Note: the PDK is modified. The flow below ran on ASAP7 with modified .lib files, in which the cells' delays, pin capacitances and power were randomly rescaled. The results are therefore not those of the original ASAP7. The other PDK files (.lef, .gds, wire RC) are unchanged.

File: config.mk
export PLATFORM = asap7
export DESIGN_NAME = alu_step_ctrl
export DESIGN_NICKNAME = d
export VERILOG_FILES = /design/src/rtl/alu_step_ctrl.sv
export SDC_FILE = /design/constraint.sdc
export NUM_CORES = 1
export LEC_CHECK = 0
export CORE_AREA = 1.5 1.5 6.1 6.3
export CORNER = TC
export DETAILED_ROUTE_END_ITERATION = 10
export DIE_AREA = 0 0 7.6 7.8
export DONT_BUFFER_PORTS = 1
export GPL_TIMING_DRIVEN = 0
export PLACE_DENSITY = 0.76
export SYNTH_ARGS = -nofsm -noshare
export SYNTH_HDL_FRONTEND = slang
export SYNTH_SLANG_ARGS = --single-unit
export TC_NLDM_LIB_FILES = /design/modified/asap7sc7p5t_AO_RVT_TT_nldm_211120.lib /design/modified/asap7sc7p5t_INVBUF_RVT_TT_nldm_220122.lib /design/modified/asap7sc7p5t_OA_RVT_TT_nldm_211120.lib /design/modified/asap7sc7p5t_SIMPLE_RVT_TT_nldm_211120.lib /design/modified/asap7sc7p5t_SEQ_RVT_TT_nldm_220123.lib
File: constraint.sdc
# times in ps, capacitances in fF
create_clock -name clk -period 400 [get_ports clk]
set_input_delay 0 -clock clk [delete_from_list [all_inputs] [get_ports clk]]
set_output_delay 0 -clock clk [all_outputs]
set_load 10 [all_outputs]
File: src/rtl/alu_step_ctrl.sv
// Multicycle ALU step controller: sequences operand selects, ALU op class and
// write strobes for one instruction per start request.
module alu_step_ctrl #(
    parameter int unsigned MEM_TIMEOUT = 16,
    parameter int unsigned CNT_W       = 5
) (
    input  logic       clk,
    input  logic       reset,
    input  logic       start,
    input  logic [5:0] opcode,
    input  logic       zero,
    input  logic       mem_ready,
    output logic [1:0] ALUSrcA,
    output logic [2:0] ALUSrcB,
    output logic [2:0] ALUOp,
    output logic       PCWrite,
    output logic       PCSrc,
    output logic       IRWrite,
    output logic       RegWrite,
    output logic       MemRead,
    output logic       MemWrite,
    output logic       busy,
    output logic       done,
    output logic       error
);

    localparam logic [5:0] OpRtype = 6'h00;
    localparam logic [5:0] OpAddi  = 6'h08;
    localparam logic [5:0] OpLw    = 6'h23;
    localparam logic [5:0] OpSw    = 6'h2B;
    localparam logic [5:0] OpBeq   = 6'h04;
    localparam logic [5:0] OpBne   = 6'h05;

    localparam logic [CNT_W-1:0] TimeoutLast = CNT_W'(MEM_TIMEOUT - 1);

    typedef enum logic [3:0] {
        StIdle,
        StFetch,
        StDecode,
        StExecR,
        StExecI,
        StAddr,
        StMemRd,
        StMemWr,
        StWbR,
        StWbI,
        StWbLd,
        StBranch,
        StDone,
        StErr
    } state_t;

    state_t           state_q, state_d;
    logic [CNT_W-1:0] cnt_q, cnt_d;

    // State and memory wait counter registers.
    always_ff @(posedge clk or negedge reset) begin
        if (!reset) begin
            state_q <= StIdle;
            cnt_q   <= '0;
        end else begin
            state_q <= state_d;
            cnt_q   <= cnt_d;
        end
    end

    // Next-state and wait counter logic.
    always_comb begin
        state_d = state_q;
        cnt_d   = cnt_q;
        unique case (state_q)
            StIdle:   if (start) state_d = StFetch;
            StFetch:  state_d = StDecode;
            StDecode: begin
                unique case (opcode)
                    OpRtype:     state_d = StExecR;
                    OpAddi:      state_d = StExecI;
                    OpLw, OpSw:  state_d = StAddr;
                    OpBeq, OpBne: state_d = StBranch;
                    default:     state_d = StErr;
                endcase
            end
            StExecR:  state_d = StWbR;
            StExecI:  state_d = StWbI;
            StAddr: begin
                cnt_d   = '0;
                state_d = (opcode == OpSw) ? StMemWr : StMemRd;
            end
            StMemRd, StMemWr: begin
                // A completion in the final allowed cycle beats the timeout.
                if (mem_ready) begin
                    state_d = (state_q == StMemRd) ? StWbLd : StDone;
                end else if (cnt_q == TimeoutLast) begin
                    state_d = StErr;
                end else begin
                    cnt_d = cnt_q + CNT_W'(1);
                end
            end
            StWbR, StWbI, StWbLd: state_d = StDone;
            StBranch: state_d = StDone;
            StDone:   state_d = StIdle;
            StErr:    state_d = StIdle;
            default:  state_d = StIdle;
        endcase
    end

    // Moore output decode; only the branch PCWrite looks at an input.
    always_comb begin
        ALUSrcA  = 2'd0;
        ALUSrcB  = 3'd0;
        ALUOp    = 3'd0;
        PCWrite  = 1'b0;
        PCSrc    = 1'b0;
        IRWrite  = 1'b0;
        RegWrite = 1'b0;
        MemRead  = 1'b0;
        MemWrite = 1'b0;
        done     = 1'b0;
        error    = 1'b0;
        busy     = (state_q != StIdle);
        unique case (state_q)
            StFetch: begin
                ALUSrcB = 3'd1;
                PCWrite = 1'b1;
                IRWrite = 1'b1;
            end
            StDecode: ALUSrcB = 3'd4;
            StExecR: begin
                ALUSrcA = 2'd1;
                ALUOp   = 3'd2;
            end
            StExecI, StAddr: begin
                ALUSrcA = 2'd1;
                ALUSrcB = 3'd2;
            end
            StMemRd: MemRead  = 1'b1;
            StMemWr: MemWrite = 1'b1;
            StWbR, StWbI, StWbLd: RegWrite = 1'b1;
            StBranch: begin
                ALUSrcA = 2'd1;
                ALUOp   = 3'd1;
                PCSrc   = 1'b1;
                PCWrite = (opcode == OpBne) ? ~zero : zero;
            end
            StDone: done = 1'b1;
            StErr: begin
                done  = 1'b1;
                error = 1'b1;
            end
            default: ;
        endcase
    end

endmodule

File: asap7_excerpts/config.mk
# Excerpt of asap7/config.mk
# A value set with ?= is a default, which the design's own settings replace.
export DONT_USE_CELLS          = *x1p*_ASAP7* *xp*_ASAP7*
export DONT_USE_CELLS          += SDF* ICG*
export IO_PLACER_H             ?= M4
export IO_PLACER_V             ?= M5
export MIN_ROUTING_LAYER       ?= M2
export MIN_CLK_ROUTING_LAYER   ?= M4
export MAX_ROUTING_LAYER       ?= M7
File: asap7_excerpts/tech.lef
# Excerpt of asap7/lef/asap7_tech_1x_201209.lef
LAYER M1
  TYPE ROUTING ;
  DIRECTION VERTICAL ;
  PITCH 0.036 ;
  WIDTH 0.018 ;
END M1
LAYER M2
  TYPE ROUTING ;
  DIRECTION HORIZONTAL ;
  WIDTH 0.018 ;
  PITCH 0.045 0.036 ;
END M2
LAYER M3
  TYPE ROUTING ;
  DIRECTION VERTICAL ;
  PITCH 0.036 ;
  WIDTH 0.018 ;
END M3
LAYER M4
  TYPE ROUTING ;
  DIRECTION HORIZONTAL ;
  PITCH 0.048 ;
  WIDTH 0.024 ;
END M4
LAYER M5
  TYPE ROUTING ;
  DIRECTION VERTICAL ;
  PITCH 0.048 ;
  WIDTH 0.024 ;
END M5
LAYER M6
  TYPE ROUTING ;
  DIRECTION HORIZONTAL ;
  PITCH 0.064 ;
  WIDTH 0.032 ;
END M6
LAYER M7
  TYPE ROUTING ;
  DIRECTION VERTICAL ;
  PITCH 0.064 ;
  WIDTH 0.032 ;
  TYPE ROUTING ;
  DIRECTION VERTICAL ;
END M7
# Excerpt of asap7/lef/asap7sc7p5t_28_R_1x_220121a.lef
SITE asap7sc7p5t
  CLASS CORE ;
  SIZE 0.054 BY 0.270 ;
END asap7sc7p5t
File: asap7_excerpts/setRC.tcl
# Excerpt of asap7/setRC.tcl
# Resistance in kohm and capacitance in fF, per um of wire. Final timing uses extracted values instead.
set_layer_rc -layer M2 -resistance 4.62311E-02 -capacitance 1.84542E-01
set_layer_rc -layer M3 -resistance 3.63251E-02 -capacitance 1.53955E-01
set_layer_rc -layer M4 -resistance 2.03083E-02 -capacitance 1.89434E-01
set_layer_rc -layer M5 -resistance 1.93005E-02 -capacitance 1.71593E-01
set_layer_rc -layer M6 -resistance 1.18619E-02 -capacitance 1.76146E-01
set_layer_rc -layer M7 -resistance 1.25311E-02 -capacitance 1.47030E-01
set_wire_rc -signal -resistance 3.23151E-02 -capacitance 1.73323E-01
set_wire_rc -clock -resistance 5.13971E-02 -capacitance 1.44549E-01
File: asap7_excerpts/modified/cells.lib
/* modified .lib (not the original values) */
/* Excerpt of the modified library that the flow read. It holds, for a selection of cell families,
   the type with the most instances after synthesis (run 1). It also covers part of the worst setup
   path after layout (run 1). Delay tables are given for some arcs of that path, cut to the rows and
   columns near its slews and loads. Further tables are examples, with their first few index points
   only. Units and nominal conditions, the same in each file, are given once. Other cells,
   attributes and tables are omitted. */
/* /design/modified/asap7sc7p5t_AO_RVT_TT_nldm_211120.lib (modified) */
library (asap7sc7p5t_AO_RVT_TT_nldm_211120) {
  delay_model : table_lookup;
  capacitive_load_unit (1,ff);
  leakage_power_unit : "1pW";
  time_unit : "1ps";
  voltage_unit : "1V";
  nom_voltage : 0.7;
  lu_table_template (delay_template_7x7_x1) {
    variable_1 : input_net_transition;
    variable_2 : total_output_net_capacitance;
  }
  cell (AO21x1_ASAP7_75t_R) {
    area : 0.08748;
    leakage_power () {
      value : 206.266;
    }
    pin (Y) {
      direction : output;
      function : "(A1 * A2) + (B)";
      max_capacitance : 46.08;
    }
    pin (A1) {
      direction : input;
      capacitance : 0.622748;
    }
    pin (A2) {
      direction : input;
      capacitance : 0.638422;
    }
    pin (B) {
      direction : input;
      capacitance : 0.639225;
    }
  }
  cell (AO21x2_ASAP7_75t_R) {
    area : 0.10206;
    pin (Y) {
      direction : output;
      function : "(A1 * A2) + (B)";
      max_capacitance : 92.16;
      timing () {
        related_pin : "A2";
        timing_sense : positive_unate;
        timing_type : combinational;
        cell_rise (delay_template_7x7_x1) {
          index_1 ("20, 40, 80");
          index_2 ("5.76, 11.52");
          values ( \
            "56.2312, 75.1762", \
            "64.9165, 83.8499", \
            "76.4591, 95.6495" \
          );
        }
      }
    }
    pin (A1) {
      direction : input;
      capacitance : 0.6231;
    }
    pin (A2) {
      direction : input;
      capacitance : 0.640416;
    }
    pin (B) {
      direction : input;
      capacitance : 0.64114;
    }
  }
}
/* /design/modified/asap7sc7p5t_INVBUF_RVT_TT_nldm_220122.lib (modified) */
library (asap7sc7p5t_INVBUF_RVT_TT_nldm_211120) {
  lu_table_template (delay_template_7x7_x1) {
    variable_1 : input_net_transition;
    variable_2 : total_output_net_capacitance;
  }
  cell (BUFx2_ASAP7_75t_R) {
    area : 0.0729;
    leakage_power () {
      value : 339.701;
    }
    pin (Y) {
      direction : output;
      function : "A";
      max_capacitance : 92.16;
      timing () {
        related_pin : "A";
        timing_sense : positive_unate;
        timing_type : combinational;
        cell_rise (delay_template_7x7_x1) {
          index_1 ("5, 10");
          index_2 ("1.44, 2.88");
          values ( \
            "25.7086, 30.7421", \
            "28.4073, 33.3349" \
          );
        }
      }
    }
    pin (A) {
      direction : input;
      capacitance : 0.646478;
    }
  }
  cell (INVx1_ASAP7_75t_R) {
    area : 0.04374;
    leakage_power () {
      value : 70.5991;
    }
    pin (Y) {
      direction : output;
      function : "!A";
      max_capacitance : 46.08;
      timing () {
        related_pin : "A";
        timing_sense : negative_unate;
        timing_type : combinational;
        cell_rise (delay_template_7x7_x1) {
          index_1 ("40, 80, 160");
          index_2 ("2.88, 5.76, 11.52");
          values ( \
            "36.1422, 51.1512, 80.0166", \
            "49.5881, 69.5291, 99.7801", \
            "67.9181, 95.7066, 135.808" \
          );
        }
      }
    }
    pin (A) {
      direction : input;
      capacitance : 0.588932;
    }
  }
}
/* /design/modified/asap7sc7p5t_OA_RVT_TT_nldm_211120.lib (modified) */
library (asap7sc7p5t_OA_RVT_TT_nldm_211120) {
  lu_table_template (delay_template_7x7_x1) {
    variable_1 : input_net_transition;
    variable_2 : total_output_net_capacitance;
  }
  power_lut_template (power_template_7x7_x1) {
    variable_1 : input_transition_time;
    variable_2 : total_output_net_capacitance;
  }
  cell (OA21x2_ASAP7_75t_R) {
    area : 0.10206;
    leakage_power () {
      value : 327.192;
    }
    pin (Y) {
      direction : output;
      function : "(A1 * B) + (A2 * B)";
      max_capacitance : 92.16;
      timing () {
        related_pin : "A1";
        timing_sense : positive_unate;
        timing_type : combinational;
        cell_rise (delay_template_7x7_x1) {
          index_1 ("5, 10, 20");
          index_2 ("1.44, 2.88");
          values ( \
            "30.9213, 36.3277", \
            "33.1509, 38.5535", \
            "38.0036, 43.3243" \
          );
        }
      }
      internal_power () {
        related_pin : "B";
        when : "(!A1 * A2)";
        rise_power (power_template_7x7_x1) {
          index_1 ("5, 10");
          index_2 ("1.44, 2.88");
          values ( \
            "0.202526, 0.212313", \
            "0.198208, 0.2077" \
          );
        }
      }
    }
    pin (A1) {
      direction : input;
      capacitance : 0.593512;
    }
    pin (A2) {
      direction : input;
      capacitance : 0.625833;
    }
    pin (B) {
      direction : input;
      capacitance : 0.61274;
    }
  }
}
/* /design/modified/asap7sc7p5t_SIMPLE_RVT_TT_nldm_211120.lib (modified) */
library (asap7sc7p5t_SIMPLE_RVT_TT_nldm_211120) {
  lu_table_template (delay_template_7x7_x1) {
    variable_1 : input_net_transition;
    variable_2 : total_output_net_capacitance;
  }
  power_lut_template (power_template_7x7_x1) {
    variable_1 : input_transition_time;
    variable_2 : total_output_net_capacitance;
  }
  cell (AND2x2_ASAP7_75t_R) {
    area : 0.08748;
    leakage_power () {
      value : 197.718;
    }
    pin (Y) {
      direction : output;
      function : "(A * B)";
      max_capacitance : 92.16;
      internal_power () {
        related_pin : "B";
        rise_power (power_template_7x7_x1) {
          index_1 ("5, 10");
          index_2 ("1.44, 2.88, 5.76");
          values ( \
            "0.28891, 0.30199, 0.315383", \
            "0.28333, 0.296266, 0.309966" \
          );
        }
      }
    }
    pin (A) {
      direction : input;
      capacitance : 0.478493;
    }
    pin (B) {
      direction : input;
      capacitance : 0.521059;
    }
  }
  cell (AND2x4_ASAP7_75t_R) {
    area : 0.1458;
    pin (Y) {
      direction : output;
      function : "(A * B)";
      max_capacitance : 184.32;
      timing () {
        related_pin : "B";
        timing_sense : positive_unate;
        timing_type : combinational;
        cell_rise (delay_template_7x7_x1) {
          index_1 ("20, 40, 80");
          index_2 ("5.76, 11.52, 23.04, 46.08");
          values ( \
            "29.1041, 35.8869, 48.5857, 73.4336", \
            "34.4877, 41.3793, 54.1177, 78.9588", \
            "41.5494, 48.3494, 61.2174, 86.1516" \
          );
        }
      }
    }
    pin (A) {
      direction : input;
      capacitance : 1.01259;
    }
    pin (B) {
      direction : input;
      capacitance : 0.976553;
    }
  }
  cell (AND3x2_ASAP7_75t_R) {
    area : 0.10206;
    pin (Y) {
      direction : output;
      function : "(A * B * C)";
      max_capacitance : 92.16;
      timing () {
        related_pin : "B";
        timing_sense : positive_unate;
        timing_type : combinational;
        cell_rise (delay_template_7x7_x1) {
          index_1 ("40, 80, 160");
          index_2 ("1.44, 2.88, 5.76");
          values ( \
            "38.6478, 43.2188, 50.7991", \
            "46.1493, 50.9009, 58.6554", \
            "56.7701, 61.711, 69.6656" \
          );
        }
      }
    }
    pin (A) {
      direction : input;
      capacitance : 0.584553;
    }
    pin (B) {
      direction : input;
      capacitance : 0.545297;
    }
    pin (C) {
      direction : input;
      capacitance : 0.578273;
    }
  }
  cell (NAND2x1_ASAP7_75t_R) {
    area : 0.08748;
    leakage_power () {
      value : 121.343;
    }
    pin (Y) {
      direction : output;
      function : "(!A) + (!B)";
      max_capacitance : 46.08;
      timing () {
        related_pin : "A";
        timing_sense : negative_unate;
        timing_type : combinational;
        cell_rise (delay_template_7x7_x1) {
          index_1 ("5, 10, 20");
          index_2 ("0.72, 1.44");
          values ( \
            "16.1883, 20.8124", \
            "18.8643, 23.6402", \
            "24.5711, 29.257" \
          );
        }
      }
    }
    pin (A) {
      direction : input;
      capacitance : 0.901067;
    }
    pin (B) {
      direction : input;
      capacitance : 0.901201;
    }
  }
  cell (NOR2x1_ASAP7_75t_R) {
    area : 0.08748;
    leakage_power () {
      value : 98.4754;
    }
    pin (Y) {
      direction : output;
      function : "(!A * !B)";
      max_capacitance : 46.08;
      timing () {
        related_pin : "A";
        timing_sense : negative_unate;
        timing_type : combinational;
        cell_rise (delay_template_7x7_x1) {
          index_1 ("5, 10");
          index_2 ("0.72, 1.44");
          values ( \
            "13.1046, 17.066", \
            "15.2276, 19.2204" \
          );
        }
      }
    }
    pin (A) {
      direction : input;
      capacitance : 0.811102;
    }
    pin (B) {
      direction : input;
      capacitance : 0.823916;
    }
  }
  cell (OR4x1_ASAP7_75t_R) {
    area : 0.10206;
    leakage_power () {
      value : 198.084;
    }
    pin (Y) {
      direction : output;
      function : "(A) + (B) + (C) + (D)";
      max_capacitance : 46.08;
      timing () {
        related_pin : "A";
        timing_sense : positive_unate;
        timing_type : combinational;
        cell_rise (delay_template_7x7_x1) {
          index_1 ("5, 10");
          index_2 ("0.72, 1.44");
          values ( \
            "22.8091, 27.9901", \
            "25.6735, 30.83" \
          );
        }
      }
    }
    pin (A) {
      direction : input;
      capacitance : 0.709448;
    }
    pin (B) {
      direction : input;
      capacitance : 0.656707;
    }
    pin (C) {
      direction : input;
      capacitance : 0.651855;
    }
    pin (D) {
      direction : input;
      capacitance : 0.675006;
    }
  }
  cell (TIEHIx1_ASAP7_75t_R) {
    area : 0.04374;
    leakage_power () {
      value : 1.99041;
    }
    pin (H) {
      direction : output;
      function : "1";
    }
  }
  cell (XNOR2x1_ASAP7_75t_R) {
    area : 0.17496;
    leakage_power () {
      value : 548.341;
    }
    pin (Y) {
      direction : output;
      function : "(A * B) + (!A * !B)";
      max_capacitance : 46.08;
      timing () {
        related_pin : "A";
        timing_sense : positive_unate;
        timing_type : combinational;
        when : "B";
        cell_rise (delay_template_7x7_x1) {
          index_1 ("5, 10, 20");
          index_2 ("0.72, 1.44");
          values ( \
            "25.7314, 28.6322", \
            "27.6477, 30.4209", \
            "31.8267, 34.5859" \
          );
        }
      }
    }
    pin (A) {
      direction : input;
      capacitance : 1.54995;
    }
    pin (B) {
      direction : input;
      capacitance : 1.54668;
    }
  }
}
/* /design/modified/asap7sc7p5t_SEQ_RVT_TT_nldm_220123.lib (modified) */
library (asap7sc7p5t_SEQ_RVT_TT_nldm_220123) {
  lu_table_template (delay_template_7x7) {
    variable_1 : input_net_transition;
    variable_2 : total_output_net_capacitance;
  }
  power_lut_template (passive_power_template_7x1) {
    variable_1 : input_transition_time;
  }
  cell (DFFASRHQNx1_ASAP7_75t_R) {
    area : 0.37908;
    leakage_power () {
      value : 597.309;
    }
    pin (QN) {
      direction : output;
      function : "IQN";
      max_capacitance : 46.08;
      timing () {
        related_pin : "CLK";
        timing_sense : non_unate;
        timing_type : rising_edge;
        cell_fall (delay_template_7x7) {
          index_1 ("20, 40, 80");
          index_2 ("0.72, 1.44, 2.88");
          values ( \
            "83.7824, 92.2967, 105.567", \
            "92.0431, 100.568, 113.842", \
            "104.013, 112.566, 125.844" \
          );
        }
      }
    }
    pin (CLK) {
      direction : input;
      capacitance : 0.388835;
      internal_power () {
        when : "(!D * !RESETN * !SETN * !QN)";
        rise_power (passive_power_template_7x1) {
          index_1 ("5, 10, 20");
          values ( \
            "0.360469, 0.356546, 0.349958" \
          );
        }
      }
    }
    pin (D) {
      direction : input;
      capacitance : 0.47181;
    }
    pin (RESETN) {
      direction : input;
      capacitance : 0.621424;
    }
    pin (SETN) {
      direction : input;
      capacitance : 0.906738;
    }
    ff (IQN,IQNN) {
      clear : "!SETN";
      clocked_on : "CLK";
      next_state : "!D";
      preset : "!RESETN";
    }
  }
}
(results with the modified .lib)
### After elaboration in Yosys (flattened, before gate mapping)

Cells that the tools add are included.

* output and inout port bits: 17
* input bits: 11
* flip-flop bits (word level): 9
* word-level logic and storage cells: 63

* mux-type cells: 22
* bitwise operators: 1
* reduce and logical (&&, ||, !) cells: 14
* eq/ne operators: 23
* add/subtract/negate cells: 1

Operator list (number)
* one-hot mux 4 bit (8 select lines): 1
* equality test 4 bit (second input constant): 6
* equality test 4 x 3 -> 1 bit (second input constant): 4
* one-hot mux 4 bit (4 select lines): 1
* equality test 6 x 3 -> 1 bit (second input constant): 2
* equality test 6 bit (second input constant): 2
* two-way mux 4 bit: 3
* two-way mux 1 bit: 10
* two-way mux 5 bit: 2
* one-hot mux 5 bit (2 select lines): 1
* OR reduction 2 bit: 5
* one-hot mux 3 bit (3 select lines): 1
* equality test 4 x 2 -> 1 bit (second input constant): 2
* OR reduction 4 bit: 2
* equality test 6 x 4 -> 1 bit (second input constant): 1
* logical NOT 6 bit: 1
* inequality test 2 bit (second input constant): 3
* adder 5 x 1 -> 5 bit (second input constant): 1
* equality test 5 x 4 -> 1 bit (second input constant): 1
* equality test 4 x 1 -> 1 bit (second input constant): 1
* logical NOT 4 bit: 1
* one-hot mux 2 bit (2 select lines): 1
* nonzero test 4 bit: 1
* two-way mux 3 bit: 1
* 7 further kinds: 7

### Logic depth before layout (Yosys ltp)

Gate-level depths: netlist (run 1).

* depth after elaboration: 4
* mapped depth: 5
* gate-level depth less buffers: 4

### Worst setup path before layout (run 1)

Ideal clock, no wire load.

* path type: reg-to-reg
* start point: register cnt_q[0]
* end point: register cnt_q[2]
* setup time: 39.0 ps
* required time: 361.0 ps
* data arrival time: 342.1 ps
* path slack: 18.9 ps
* clock period less this slack: 381.1 ps
* path buffers: 0
* stages on the path, launching flop included: 5
* cell sequence: DFFASRHQNx1 OR4x1 OAI21x1 AO21x2 AO221x2

* word-level cells in the longest chain between the ends: 4
* elaborated cells on any way between the ends: 7
* those cells by class: add/sub (1); eq/ne (2); mux (3); reduce/logical (1)

Ends and longest elaborated chain
* start: declaration: line 54 `logic [CNT_W-1:0] cnt_q, cnt_d;`
* start signal: assignment: line 63 `cnt_q <= cnt_d;`
* adder 5 x 1 -> 5 bit: line 96 `cnt_d = cnt_q + CNT_W'(1);`
* two-way mux 5 bit: line 93 `end else if (cnt_q == TimeoutLast) begin`
* two-way mux 5 bit: line 91 `if (mem_ready) begin`
* one-hot mux 5 bit (2 select lines): line 71 `unique case (state_q)`

Parallel ways exist; a longest one is shown, timed or not. The select of a mux whose other input is x is not followed.
A chain may end at the register's enable or synchronous reset.

### Final worst setup path (run 1)

* start point: register state_q[1]
* end point: output port PCWrite

* word-level cells in the longest chain between the ends: 2
* elaborated cells on any way between the ends: 3
* those cells by class: eq/ne (2); mux (1)

Ends and longest elaborated chain
* start: declaration: line 53 `state_t state_q, state_d;`
* start signal: assignment: line 59 `state_q <= StIdle;`
* start signal: assignment: line 62 `state_q <= state_d;`
* equality test 4 bit or equality test 4 x 1 -> 1 bit (tied branches): line 121 `unique case (state_q)`
* one-hot mux 1 bit (2 select lines) (*): line 121
* end: declaration: line 16 `output logic PCWrite,`

Every way passes the cells marked *; elsewhere a longest branch is shown, timed or not.

### Use of the excerpt's cells after synthesis (run 1)

Cells by type
* INVx1: number 11, area of all instances 0.481 µm²
* DFFASRHQNx1: number 9, area of all instances 3.412 µm²
* AND2x2: number 8, area of all instances 0.700 µm²
* AO21x1: number 8, area of all instances 0.700 µm²
* OA21x2: number 7, area of all instances 0.714 µm²
* NAND2x1: number 6, area of all instances 0.525 µm²
* BUFx2: number 6, area of all instances 0.437 µm²
* NOR2x1: number 5, area of all instances 0.437 µm²
* OR4x1: number 4, area of all instances 0.408 µm²
* XNOR2x1: number 1, area of all instances 0.175 µm²
* AO21x2: number 1, area of all instances 0.102 µm²
* TIEHIx1: number 1, area of all instances 0.044 µm²
* other types (20): number 34, area of all instances 3.893 µm²
* total: number 101, area of all instances 12.028 µm²

### Slew, load and delay along the final worst setup path (run 1)

Extracted parasitics: loads include the wires, and delays are computed at the effective capacitance, not at the whole load.

* path type: reg-to-output
* launch clock arrival: 60.3 ps

Arc by arc
* DFFASRHQNx1: pins CLK -> QN, edge in and out rise -> fall, input wire delay 0.0 ps, slew at the input 24.8 ps, output load 2.33 fF, arc delay 102.4 ps
* INVx1: pins A -> Y, edge in and out fall -> rise, input wire delay 0.2 ps, slew at the input 50.8 ps, output load 6.99 fF, arc delay 62.0 ps
* AND3x2: pins B -> Y, edge in and out rise -> rise, input wire delay 0.5 ps, slew at the input 90.9 ps, output load 2.91 fF, arc delay 52.4 ps
* AND2x4: pins B -> Y, edge in and out rise -> rise, input wire delay 0.1 ps, slew at the input 24.2 ps, output load 11.62 fF, arc delay 36.6 ps
* AO21x2: pins A2 -> Y, edge in and out rise -> rise, input wire delay 0.8 ps, slew at the input 34.9 ps, output load 10.32 fF, arc delay 77.1 ps

* data arrival time: 393.4 ps
* required time: 400.0 ps
* path slack: 6.6 ps

(results with the modified .lib)
==> metrics.yaml, run 1 <==
yosysTopAreaCell: "DFFASRHQNx1"
ctsRootBufferMaster: "BUFx2"
hp-class: "in -> reg"
endpoint_kind: "output port"
layout_commonest_cell: "BUFx2"
powerDensity_mw_per_mm2: 17690
drive_above_1_share_pct: 45.67
synthAdderAreaFrac_pct: 0
initial_utilization_pct: 57.77
final_cell_mix: "BUFx2, INVx1, DFFASRHQNx1, TIEHIx1"
avgViaCountPerCell: 6.304
synth.top_cells.by_area: "DFFASRHQNx1, OA21x2, AND2x2"
tritoncts: "built"
syn-instance-count: 101
clk_pin_slew_ps: 28
drc: 0
finalCriticalPeriod_ps: 393.4
fmax_ghz: 2.542
wl_per_cell_microns: 1.720
io_pins: 28
first_pass_iters: 3
synth_area_sq_um: 12.03
cap_violations: 0
ir_drop_mv: 6.251
vias: 1015
first_iter_violations: 7
final_cells: 161
grt_first_pass_wirelength_microns: 420
synth_compound_gate_area_share_pct: 28.85
yosys.area.top_type_share_pct: 28.36
synth_seq_cells: 9
crit_path_cell_trace: "INVx1 -> AND3x2 -> AND2x4 -> AO21x2"
slew_viol_final: 0
final_core_util_pct: 72.55
die_w_microns: 7.600
async_flop_share_pct: 100.0
synthToLayoutAreaGrowth_pct: 25.58
grt_pass1_vias: 952
row_count: 17
start_kind: "register"
cts_buffers: 3
cpPeakStageDelay_ps: 102
fin_skew_ps: 4.531
synth_xor_area_share_pct: 2.788
yosys.cell_types.count: 32
tightest_slew_ps: 134.6
finalHoldViolCount: 0
slew_headroom_pct: 57.95
path_class: "reg -> out"
grt_util_all_layers_pct: 5.490
clk_latency_ps: 62
fin_hold_ws_ps: 1.617
cp_max_fo: 8
ys_seq_area_share_pct: 28.36
synth-main-ff-cell: "DFFASRHQNx1"
arrival_ps: 393
globalRouteOverflowTotal: 0
clockBufferDepth: 2
ys_warn_count: 1
required_ps: 400
core_area_sq_um: 20.82
route.final.wire_length_microns: 277
synth_comb_area_leader: "simple AND/OR/NAND/NOR gates"
htreeDepth: 1
grt_max_degree: 11
n_antenna_cell: 0
finalCritPeriodShare_pct: 98.35
yosys.area_share.simple_pct: 29.82
place_congestion: 0.5271
nNetsFinal: 139
crit_slowest_cell: "DFFASRHQNx1"
post-dp-hpwl_microns: 204.4
avgSynthCellArea_sq_um: 0.1191
status: "finished clean"
p_leak_uw: 0.02171
dp_cells: 144
drtAntennaViolNets: 0
die_area_sq_um: 59.28
portBuffers: 0
die_h_microns: 7.800
setup-violations-final: 0
clock-sinks: 9
-- Yosys cell counts, drive strengths merged (2+ instances only) --
cell type,n
INV,13
AO21,9
DFFASRHQN,9
AND2,8
BUF,7
OA21,7
AND3,6
NAND2,6
AND4,5
NOR2,5
OR4,4
OA211,3
OR3,3
AO221,2
OA22,2
-- cell type report --
type / count / area (sq um)
Fill cell: 122 / 5.715
Clock buffer: 3 / 0.2187
Timing Repair Buffer: 13 / 1.021
Multi-Input combinational cell: 70 / 7.713
Buffer: 7 / 0.5978
Tie cell: 11 / 0.4811
Sequential cell: 9 / 3.412
Tap cell: 34 / 0.9914
Clock inverter: 1 / 0.04374
Inverter: 13 / 0.6269
-- metal layers --
layer	vias up	wire length [microns]	track usage [%]
M1	393	-	-
M2	530	84	8.896
M3	73	140	12.49
M4	19	34	2.753
M5	0	18	2.607
M6	0	0	0
M7	-	0	0
-- timing repair --
| action | in CTS | in global routing |
|---|---|---|
| setup endpoints to repair | 5 | 4 |
| resized for setup | 7 | 4 |
| hold endpoints to repair | 12 | 0 |
| gates cloned | 0 | 0 |
| hold buffers | 8 | 0 |
| pin swaps | 0 | 2 |
| setup buffers | 2 | 3 |
-- flip-flops by register name, indices dropped and copies added (netlist names) --
| signal | flops |
|---|---|
| cnt_q | 5 |
| state_q | 4 |
-- worst paths after layout --
check	from	endpoint	slack (ps)	depth (start not counted)
max in group asynchronous	reset	state_q[1]	369	4
min in group asynchronous	reset	cnt_q[3]	4	4
max reg2reg	state_q[1]	state_q[0]	7	5
min	opcode[3]	state_q[0]	2	3
min reg2reg	cnt_q[3]	cnt_q[3]	95	1
max	state_q[1]	PCWrite	7	4
-- cells by family (layout without fill, tap and decap cells) --
| group | after synthesis | count (layout) |
|---|---|---|
| XOR/XNOR | 2 | 2 |
| flip-flops | 9 | 9 |
| other | 2 | 11 |
| AND/OR/NAND/NOR | 39 | 39 |
| buffers and inverters | 20 | 37 |
| AO/OA/AOI/OAI | 29 | 29 |
-- report_power, final --
part | switching (uW) | internal (uW) | total (uW)
logic | 108 | 86.4 | 195
clock network | 9.30 | 13.5 | 22.8
registers | 6.70 | 43.0 | 49.7
-- critical path, delay by kind of cell (launching register included) --
family	cells	cell delay, ps
and+or+nand+nor	2	89
buffers and inverters	1	62
AOI/OAI and AO/OA	1	77
DFF	1	102
-- per-stage QoR --
step | instance area [sq um] | setup WS (ps) | TNS, ps | power [uW]
finish | 15.10 | 6.597 | 0 | 267.2
CTS | 14.61 | -10.66 | -22.75 | 255.7
global placement | 13.41 | -4.136 | -4.136 | 217.3
global route | 15.10 | -1.105 | -1.105 | 272.8
detailed placement | 13.41 | -6.476 | -6.476 | 218.3
floorplan | 12.42 | 18.87 | 0 | 207.3
No activity file was read; power rests on OpenSTA's default activity.
==> run 2: changes to the inputs <==
Settings changed: CORE_AREA 1.5 1.5 6.1 6.3 to 1.2 1.2 6 6.2, DIE_AREA 0 0 7.6 7.8 to 0 0 7.2 7.4, PLACE_DENSITY 0.76 to 0.74.
Clock period 400 ps to 320 ps, I/O delays scaled along.
(results with the modified .lib)
==> run 2 against run 1 <==
The run now ends with setup timing unresolved. Critical path depth is 1 lower. Worst setup slack got worse by 58 ps. Largest power group unchanged. Critical endpoint unchanged. Largest cell class unchanged. Clock skew shrank 0.56 ps. Sequential power up 29%. Critical path type unchanged.
==> metrics.yaml, run 2 (synthesis gave the netlist of run 1 again) <==
status: "finished, violations left"
violations: "setup timing"
globalRouteOverflowTotal: 0  # unchanged
regMostFlops: "cnt_q"
grt_pass1_vias: 1069  # +12%
drtAntennaViolNets: 0  # unchanged
finalCritPeriodShare_pct: 116.1
reg2reg_depth: 4  # -1
portBuffers: 0  # unchanged
critPathCapture: "PCWrite"
die_area_sq_um: 53.28  # -10%
path_class: "reg -> out"
clock-sinks: 9  # unchanged
n_antenna_cell: 0  # unchanged
fmax_ghz: 2.691
grt_first_pass_wirelength_microns: 453  # +7.9%
tritoncts: "built"
p_leak_uw: 0.02822  # +30%
grt_util_all_layers_pct: 6.766  # +1.3 points
ctsRootBufferMaster: "BUFx2"
route.final.wire_length_microns: 288  # +4.0%
nNetsFinal: 149  # +7.2%
layout_commonest_cell: "BUFx3"
die_h_microns: 7.400  # -5.1%
start_kind: "register"
required_ps: 320  # -80 ps
r2r_slack_ps: -48  # -56 ps
place_congestion: 0.4847  # -8.0%
largest_registers: "cnt_q: 5 flops, state_q: 4 flops"
final_cell_mix: "BUFx3, BUFx2, DFFASRHQNx1, TIEHIx1, INVx1"
r2r_end: "cnt_q[2]"
setup-violations-final: 17  # +17
slew_viol_final: 0  # unchanged
clk_latency_ps: 62  # about the same
initial_utilization_pct: 55.14  # -2.6 points
worst_slack_ps: -51.59  # -58.19 ps
powerDensity_mw_per_mm2: 22050  # +25%
die_w_microns: 7.200  # -5.3%
first_pass_iters: 3  # unchanged
post-dp-hpwl_microns: 202  # -1.2%
hp-class: "in -> async"
rsz0062_at_grt: "yes"
row_count: 17  # unchanged
critPathLaunch: "state_q[1]"
clk_pin_slew_ps: 24  # -4 ps
drc: 0  # unchanged
fin_hold_ws_ps: 4.590  # +2.973 ps
cap_violations: 0  # unchanged
avgViaCountPerCell: 6.368  # +1.0%
cp_max_fo: 8  # unchanged
cts_buffers: 3  # unchanged
io_pins: 28  # unchanged
largest_register_ffs: 5  # unchanged
r2r-start: "cnt_q[2]"
cpPeakStageDelay_ps: 110  # +8 ps
drive_above_1_share_pct: 54.74  # +9.1 points
ir_drop_mv: 10.79  # +73%
crit_slowest_cell: "DFFASRHQNx1"
wl_per_cell_microns: 1.684  # -2.1%
synthToLayoutAreaGrowth_pct: 37.58
grt_max_degree: 11  # unchanged
final_core_util_pct: 75.87  # +3.3 points
endpoint_kind: "output port"
tightest_slew_ps: 83.38  # -51.17 ps
slew_headroom_pct: 73.94  # +16 points
finalCriticalPeriod_ps: 371.6
finalHoldViolCount: 0  # unchanged
fin_skew_ps: 3.974  # -0.5563 ps
clockBufferDepth: 2  # unchanged
core_area_sq_um: 21.81  # +4.8%
first_iter_violations: 21  # +14
arrival_ps: 372  # -22 ps
crit_path_cell_trace: "BUFx6f -> AND4x2 -> AO21x2"
vias: 1089  # +7.3%
htreeDepth: 1  # unchanged
==> run 2: area by class of cell <==
type                    count  area, sq um
well taps                  34       0.9914
repair buffers             24        2.070
clock inverters             1      0.04374
clock buffers               3       0.2187
tie cells                  11       0.4811
multi-input cells          70        8.019
plain buffers               6       0.5978
inverters                  13       0.7144
flip-flops and latches      9        3.412
fillers                   118        5.263
==> run 2: through the flow <==
stage / total power, uW / std cells / setup WS, ps / setup TNS, ps / cell area [sq um]
6_report: 364.9 / 171 / -51.59 / -479.0 / 16.55
5_1_grt: 374.2 / 171 / -61.13 / -601.8 / 16.55
4_1_cts: 356.0 / 168 / -56.17 / -526.3 / 16.11
3_5_place_dp: 284.5 / 144 / -81.94 / -462.4 / 13.68
3_3_place_gp: 282.6 / 144 / -76.68 / -419.5 / 13.68
2_1_floorplan: 270.3 / 110 / -60.33 / -234.0 / 12.68
==> run 2: worst min-delay path by stage <==
stage / start / to / slack [ps] / depth (start not counted)
3_5_place_dp: reset / state_q[1] / -31 / 0
5_1_grt: opcode[3] / state_q[0] / 2 / 3
2_1_floorplan: reset / cnt_q[0] / -31 / 0
6_report: reset / state_q[2] / 5 / 4
3_3_place_gp: reset / cnt_q[2] / -31 / 0
4_1_cts: opcode[3] / state_q[0] / 4 / 3
==> run 2: power by group <==
group          switching [uW]  internal [uW]
Combinational             143            131
Sequential               10.5           53.8
Clock                    10.7           16.8
==> run 2: metal layers <==
metal,vias up,wire length (microns),GRT usage [%]
M6,0,0,0
M1,414,-,-
M3,74,139,14.47
M7,-,0,0
M5,0,15,1.514
M4,20,34,3.349
M2,581,99,13.55
==> run 2: timing repair <==
item | CTS | global route
setup endpoints to repair | 21 | 18
hold buffers | 8 | 0
resized for setup | 15 | 6
pin swaps | 6 | 4
setup buffers | 12 | 4
hold endpoints to repair | 14 | 0
==> run 2: critical path, delay by kind of cell, from the launching register on <==
| family | cells | cell delay [ps] |
|---|---|---|
| AOI/OAI and AO/OA | 1 | 78 |
| buffers and inverters | 1 | 50 |
| DFF | 1 | 110 |
| and+or+nand+nor | 1 | 69 |
